--- src/rtl/bg3_index_fetch.sv ---
// Background index fetch: scrolled pixel coordinate -> packed sprite-ROM address,
// then nibble select into a pixel-aligned 4-bit palette index with delayed sync/blank.
module bg3_index_fetch #(
    parameter int          BG_W     = 1024,
    parameter int          BG_H     = 480,
    parameter int          ADDR_W   = 18,
    parameter logic [3:0]  FILL_IDX = 4'h2
) (
    input  logic              Clk,
    input  logic              Reset_n,
    input  logic [9:0]        DrawX,
    input  logic [9:0]        DrawY,
    input  logic              blank,
    input  logic              hs,
    input  logic              vs,
    input  logic [9:0]        scroll_x,
    input  logic              scroll_we,
    output logic [ADDR_W-1:0] rom_addr,
    input  logic [7:0]        rom_data,
    output logic [3:0]        index,
    output logic              index_valid,
    output logic              hs_out,
    output logic              vs_out,
    output logic              blank_out
);

    localparam logic [10:0] BG_W_11 = 11'(BG_W);
    localparam logic [10:0] BG_H_11 = 11'(BG_H);

    // Both operands are below BG_W, so one conditional subtract keeps xs in range.
    function automatic logic [10:0] wrap_x(input logic [9:0] x, input logic [9:0] s);
        logic [10:0] sum;
        sum = {1'b0, x} + {1'b0, s};
        if (sum >= BG_W_11) begin
            sum = sum - BG_W_11;
        end
        return sum;
    endfunction

    logic [9:0]        pend_q, pend_d;
    logic              pend_flag_q, pend_flag_d;
    logic [9:0]        active_q, active_d;

    logic [ADDR_W-1:0] rom_addr_q, rom_addr_d;
    logic              xs0_p1_q, xs0_p1_d;
    logic              vld_p1_q, vld_p1_d;
    logic              hs_p1_q, hs_p1_d;
    logic              vs_p1_q, vs_p1_d;
    logic              blank_p1_q, blank_p1_d;

    logic              xs0_p2_q, xs0_p2_d;
    logic              vld_p2_q, vld_p2_d;
    logic              hs_p2_q, hs_p2_d;
    logic              vs_p2_q, vs_p2_d;
    logic              blank_p2_q, blank_p2_d;

    logic [3:0]        index_q, index_d;
    logic              index_valid_q, index_valid_d;
    logic              hs_out_q, hs_out_d;
    logic              vs_out_q, vs_out_d;
    logic              blank_out_q, blank_out_d;

    logic [10:0]       xs;
    logic              in_range;
    logic [20:0]       lin_addr;
    logic              vs_fall;
    logic              scroll_ok;

    always_comb begin
        // Scroll double-buffer: apply uses the old pending value before any same-cycle capture.
        vs_fall     = vs_p1_q & ~vs;
        scroll_ok   = scroll_we && ({1'b0, scroll_x} < BG_W_11);
        pend_d      = pend_q;
        pend_flag_d = pend_flag_q;
        active_d    = active_q;
        if (vs_fall && pend_flag_q) begin
            active_d    = pend_q;
            pend_flag_d = 1'b0;
        end
        if (scroll_ok) begin
            pend_d      = scroll_x;
            pend_flag_d = 1'b1;
        end

        // S1: address generation
        xs         = wrap_x(DrawX, active_q);
        in_range   = blank && ({1'b0, DrawY} < BG_H_11);
        lin_addr   = 21'(DrawY) * 21'(BG_W) + 21'(xs);
        rom_addr_d = in_range ? ADDR_W'(lin_addr >> 1) : rom_addr_q;
        xs0_p1_d   = xs[0];
        vld_p1_d   = in_range;
        hs_p1_d    = hs;
        vs_p1_d    = vs;
        blank_p1_d = blank;

        // S2: ROM access in flight
        xs0_p2_d   = xs0_p1_q;
        vld_p2_d   = vld_p1_q;
        hs_p2_d    = hs_p1_q;
        vs_p2_d    = vs_p1_q;
        blank_p2_d = blank_p1_q;

        // S3: nibble select
        index_d       = vld_p2_q ? (xs0_p2_q ? rom_data[7:4] : rom_data[3:0]) : FILL_IDX;
        index_valid_d = vld_p2_q;
        hs_out_d      = hs_p2_q;
        vs_out_d      = vs_p2_q;
        blank_out_d   = blank_p2_q;
    end

    always_ff @(posedge Clk or negedge Reset_n) begin
        if (!Reset_n) begin
            pend_q        <= '0;
            pend_flag_q   <= 1'b0;
            active_q      <= '0;
            rom_addr_q    <= '0;
            xs0_p1_q      <= 1'b0;
            vld_p1_q      <= 1'b0;
            hs_p1_q       <= 1'b1;
            vs_p1_q       <= 1'b1;
            blank_p1_q    <= 1'b0;
            xs0_p2_q      <= 1'b0;
            vld_p2_q      <= 1'b0;
            hs_p2_q       <= 1'b1;
            vs_p2_q       <= 1'b1;
            blank_p2_q    <= 1'b0;
            index_q       <= FILL_IDX;
            index_valid_q <= 1'b0;
            hs_out_q      <= 1'b1;
            vs_out_q      <= 1'b1;
            blank_out_q   <= 1'b0;
        end else begin
            pend_q        <= pend_d;
            pend_flag_q   <= pend_flag_d;
            active_q      <= active_d;
            rom_addr_q    <= rom_addr_d;
            xs0_p1_q      <= xs0_p1_d;
            vld_p1_q      <= vld_p1_d;
            hs_p1_q       <= hs_p1_d;
            vs_p1_q       <= vs_p1_d;
            blank_p1_q    <= blank_p1_d;
            xs0_p2_q      <= xs0_p2_d;
            vld_p2_q      <= vld_p2_d;
            hs_p2_q       <= hs_p2_d;
            vs_p2_q       <= vs_p2_d;
            blank_p2_q    <= blank_p2_d;
            index_q       <= index_d;
            index_valid_q <= index_valid_d;
            hs_out_q      <= hs_out_d;
            vs_out_q      <= vs_out_d;
            blank_out_q   <= blank_out_d;
        end
    end

    assign rom_addr    = rom_addr_q;
    assign index       = index_q;
    assign index_valid = index_valid_q;
    assign hs_out      = hs_out_q;
    assign vs_out      = vs_out_q;
    assign blank_out   = blank_out_q;

endmodule

--- config.mk ---
export PLATFORM = asap7
export DESIGN_NAME = bg3_index_fetch
export DESIGN_NICKNAME = d
export VERILOG_FILES = /design/src/rtl/bg3_index_fetch.sv
export SDC_FILE = /design/constraint.sdc
export NUM_CORES = 1
export LEC_CHECK = 0
export ABC_AREA = 1
export ABC_CLOCK_PERIOD_IN_PS = 240
export BUFFER_PORTS_ARGS = -buffer_cell BUFx2_ASAP7_75t_R
export CAP_MARGIN = 10
export CELL_PAD_IN_SITES_DETAIL_PLACEMENT = 0
export CELL_PAD_IN_SITES_GLOBAL_PLACEMENT = 2
export CORE_UTILIZATION = 30
export CORNER = BC
export CTS_CLUSTER_DIAMETER = 20
export DETAILED_ROUTE_END_ITERATION = 8
export GPL_TIMING_DRIVEN = 0
export PLACE_DENSITY_LB_ADDON = 0.05
export RECOVER_POWER = 100
export SLEW_MARGIN = 20
export SYNTH_ARGS = -nofsm -noshare
export SYNTH_HDL_FRONTEND = slang
export SYNTH_SLANG_ARGS = --single-unit
--- constraint.sdc ---
# times in ps, capacitances in fF
create_clock -name Clk -period 240 [get_ports Clk]
set_input_delay 72 -clock Clk [delete_from_list [all_inputs] [get_ports Clk]]
set_output_delay 72 -clock Clk [all_outputs]
set_load 2 [all_outputs]
* Word-level counts from Yosys, hierarchy flattened *
Cells that the tools add are included.

word-level totals
  register bits after elaboration = 57
  bits of input ports = 44
  output and inout bits = 26
  logic and storage cells = 34

cells by class
  $add $sub $neg = 3
  magnitude comparators = 2
  muxes and demuxes = 5
  bitwise operators = 2
  reduce and logical (&&, ||, !) cells = 3

operator list
  kind                    number
  $add 19x11->19          1
  $add 10x10->11          1
  $ge 11x11->1 const B    1
  $mux 11                 1
  $sub 11x11->11 const B  1
  $lt 10x9->1 const B     1
  $mux 4                  2
  $logic_and 1x1->1       2
  $mux 1                  2
  $reduce_bool 2->1       1
  $and 1x1->1             1
  $not 1->1               1

* Logic depth before layout (Yosys ltp) *
  depth after elaboration = 5
  mapped depth = 9
  depth with buffers taken out = 9

* Least setup slack after synthesis *
OpenSTA, ideal clock, no wires.

  path type = in2reg
  from = input port DrawX[0]
  to = register rom_addr_q[5], in the netlist rom_addr[5]
  library setup time = 15.1 ps
  arrival time = 181.6 ps
  required time = 224.9 ps
  setup slack = 43.3 ps
  stages on the path = 9
  path buffers = 0
  cell sequence = INVx2 NOR2x2 FAx1 INVx1 NAND2x1 AOI21x1 NOR2x1 XOR2x1 OAI21x1

on the way
  longest elaborated chain between the ends = 4
  elaborated cells on any way between the ends = 5
  classes of those cells = 3 x add/sub; 1 x order compare; 1 x mux

RTL lines
  element                                         RTL line  RTL
  from (decl)                                     11        input logic [9:0] DrawX,
  $add 10x10->11 *                                33        sum = {1'b0, x} + {1'b0, s};
  $sub 11x11->11 or $ge 11x11->1 (tied branches)  35, 34
  $mux 11 *                                       34        if (sum >= BG_W_11) begin
  $add 19x11->19 *                                88        lin_addr = 21'(DrawY) * 21'(BG_W) + 21'(xs);
  to (signal assigned)                            136       rom_addr_q <= rom_addr_d;
  to (decl)                                       44        logic [ADDR_W-1:0] rom_addr_q, rom_addr_d;

Every way passes the cells marked *; elsewhere a longest branch is shown, timed or not.
A chain may end at the register's enable or synchronous reset.

* Worst setup path after layout *
  from = register active_q[1]
  to = register rom_addr_q[5], in the netlist rom_addr[5]

on the way
  longest elaborated chain between the ends = 4
  elaborated cells on any way between the ends = 5
  classes of those cells = 3 x add/sub; 1 x order compare; 1 x mux

RTL lines
  element                                         RTL line  RTL
  from (decl)                                     42        logic [9:0] active_q, active_d;
  from (signal assigned)                          135       active_q <= active_d;
  $add 10x10->11 *                                33
  $sub 11x11->11 or $ge 11x11->1 (tied branches)  35, 34
  $mux 11 *                                       34
  $add 19x11->19 *                                88

Marked as above.

==> reports/metrics.yaml <==
layoutNonFillerInstCount: 498
peakVddDrop_mv: 4.875
fin_setup_tns_ps: 0
grt_overflow: 0
cts_num_sinks: 57
synth_top_area_share_pct: 53.54
min_path_type: "input port to flop"
vias_per_cell: 4.964
synth_compound_area_share_pct: 14.74
synthTopCellsByArea: "DFFASRHQNx1, NOR2x1, AO21x1"
syn_to_final_growth_pct: 28.40
cap_violations: 0
wl_um: 657
period_needed_ps: 189.7
cts_max_level: 3
num_rows: 42
vias: 2472
core_um2: 131.0
path_clk_slew_ps: 15
yosys.area_share.simple_pct: 16.29
worst-path-max-fanout: 3
synth.avg_cell_area_um2: 0.1478
initial_core_util_pct: 30.80
die_h_um: 13.60
ys_types: 27
dp.cells: 482
max_freq_mhz: 5271
crit_type: "flop to flop"
fin_crit_sh_pct: 79.05
cp-start-kind: "flop"
grt_max_degree: 58
finalSetupViolCount: 0
crit_chain: "INVx1 > FAx1 > INVx1 > NAND2x1 > AOI21x1 > NOR2x1 > XOR2x1 > OAI21x1"
synthXorXnorAreaFrac_pct: 5.780
leakage_uw: 0.02262
skew_ps: 2.573
hold_buffers: 0
cpMostUsedCell: "INVx1"
tightest_slew_ps: 205.0
clock_path_buffers: 2
required_ps: 271
root_buffer: "BUFx4"
hold_viol: 0
drv_slew: 0
fillers: 713
grt_pass1_wl_um: 1099
slowest_delay_ps: 50
multi_input_area_um2: 15.27
ctsResizeCount: 0
fin_util_pct: 39.54
ys_seq_elements: 57
synth_comb_area_leader: "simple AND/OR/NAND/NOR gates"
cp-end-kind: "flop"
drc: 0
wire_per_inst_um: 1.319
final_antenna_net_count: 0
cp_slowest_cell: "DFFASRHQNx1"
grt_util_all_layers_pct: 4.857
synth_area_um2: 40.36
synth.largest_area_cell: "DFFASRHQNx1"
cts_tree: "done"
ys_warn_count: 1
regArea_um2: 21.61
dieArea_um2: 184.9
arrival_ps: 221
status: "completed"
hpwlAfterDp_um: 514.6
synthCells: 273
reg2reg_slack_ps: 50
yosysSeqAreaShare_pct: 53.54
synth_fa_ha_area_share_pct: 1.156
drtPass1Iterations: 2
port_buffers: 69
post-cts-setup-buffer-count: 0
drive_gt1_share_pct: 29.47
gp_congestion: 0.5220
io-pin-count: 70
grt_pass1_vias: 2515
drt_iter0_drc: 46
cts_made_buffers: 9
grt_setup_unrepaired: "false"
insertion_delay_ps: 45
power_density_nw_per_um2: 19230
layout.nets: 454
die_width_um: 13.60
insertedDiodeCount: 0
max-slew-margin-rel_pct: 35.95
per-stage QoR:
stage	power, uW	cell area (um2)	setup WS, ps	hold WS, ps
4_1_cts	1013	51.99	48.74	22.67
2_1_floorplan	641.6	42.81	43.28	30.83
5_1_grt	1040	51.82	39.42	20.71
3_5_place_dp	722.8	50.29	18.57	31.05
6_report	996.4	51.82	50.28	24.77
3_3_place_gp	721.9	50.29	18.52	30.90
power breakdown:
part	internal, uW	leakage, uW	switching (uW)	total, uW
combinational	147	0.0147	168	315
sequential	358	0.00658	36.0	394
clock	150	0.00132	138	287
total	655	0.0226	342	996
kinds of logic after synthesis:
logic type | after synthesis
flops | 57
xor+xnor | 14
other cells | 1
fa+ha+maj | 3
compound gates | 60
simple gates | 70
buf+inv | 68
flip-flops by register name (all words and copies together), names as in the netlist, 4 cells and up:
signal    flops
rom_addr     18
pend_q       10
active_q     10
index         4
cell type report:
cell class	count	share of cell area, %
clock inverters	4	0.5909
plain buffers	6	0.8441
well taps	84	4.727
tie cells	57	4.811
repair buffers	69	9.707
multi-input cells	147	29.46
clock buffers	12	2.701
flip-flops and latches	57	41.70
inverters	62	5.459
final timing paths:
check | startpoint | end | cells past startpoint
setup / recovery | active_q[1] | rom_addr[5] | 8
hold / removal | hs | hs_p1_q | 1
setup reg to reg | active_q[1] | rom_addr[5] | 8
hold reg to reg | hs_p1_q | hs_out_d | 1
max in group asynchronous | Reset_n | index[1] | 1
min in group asynchronous | Reset_n | pend_q[0] | 1
synthesized netlist by cell type:
cell type    count
AND2x2           2
AND3x1           1
AND4x1           1
AO21x1          33
AO22x2           1
AOI21x1          8
BUFx2            3
BUFx3            2
BUFx6f           1
DFFASRHQNx1     57
FAx1             1
INVx1           55
INVx2            5
INVx3            2
MAJx2            2
NAND2x1         19
NAND2x2          2
NAND3x1          2
NOR2x1          40
NOR2x2           3
OA21x2           8
OAI21x1         10
TIEHIx1          1
XNOR2x1          3
XNOR2x2          3
XOR2x1           3
XOR2x2           5
routing by layer:
layer / up-vias / wire length, um / track usage (%)
M5: 0 / 43 / 3.032
M1: 1026 / - / -
M2: 1306 / 261 / 9.681
M7: - / 0 / 0
M3: 99 / 292 / 8.977
M4: 41 / 60 / 2.461
M6: 0 / 0 / 0
critical path: cells and delay by family, from the launching register on:
| kind | cells | cell delay, ps |
|---|---|---|
| flip-flops | 1 | 50 |
| buffers and inverters | 2 | 32 |
| adder cells (fa/ha/maj) | 1 | 26 |
| AO/OA/AOI/OAI | 2 | 25 |
| AND/OR/NAND/NOR | 2 | 24 |
| XOR/XNOR | 1 | 19 |
cell usage in the layout, fill, tap and decap left out, types with 8 or more instances in the layout:
cell         Yosys  layout
AO21x1          33      33
AOI21x1          8       8
BUFx2            3      76
BUFx4            0       9
DFFASRHQNx1     57      57
INVx1           55      56
NAND2x1         19      19
NOR2x1          40      41
OA21x2           8       8
OAI21x1         10      10
TIEHIx1          1      57
Power figures use the tool's default switching activity.
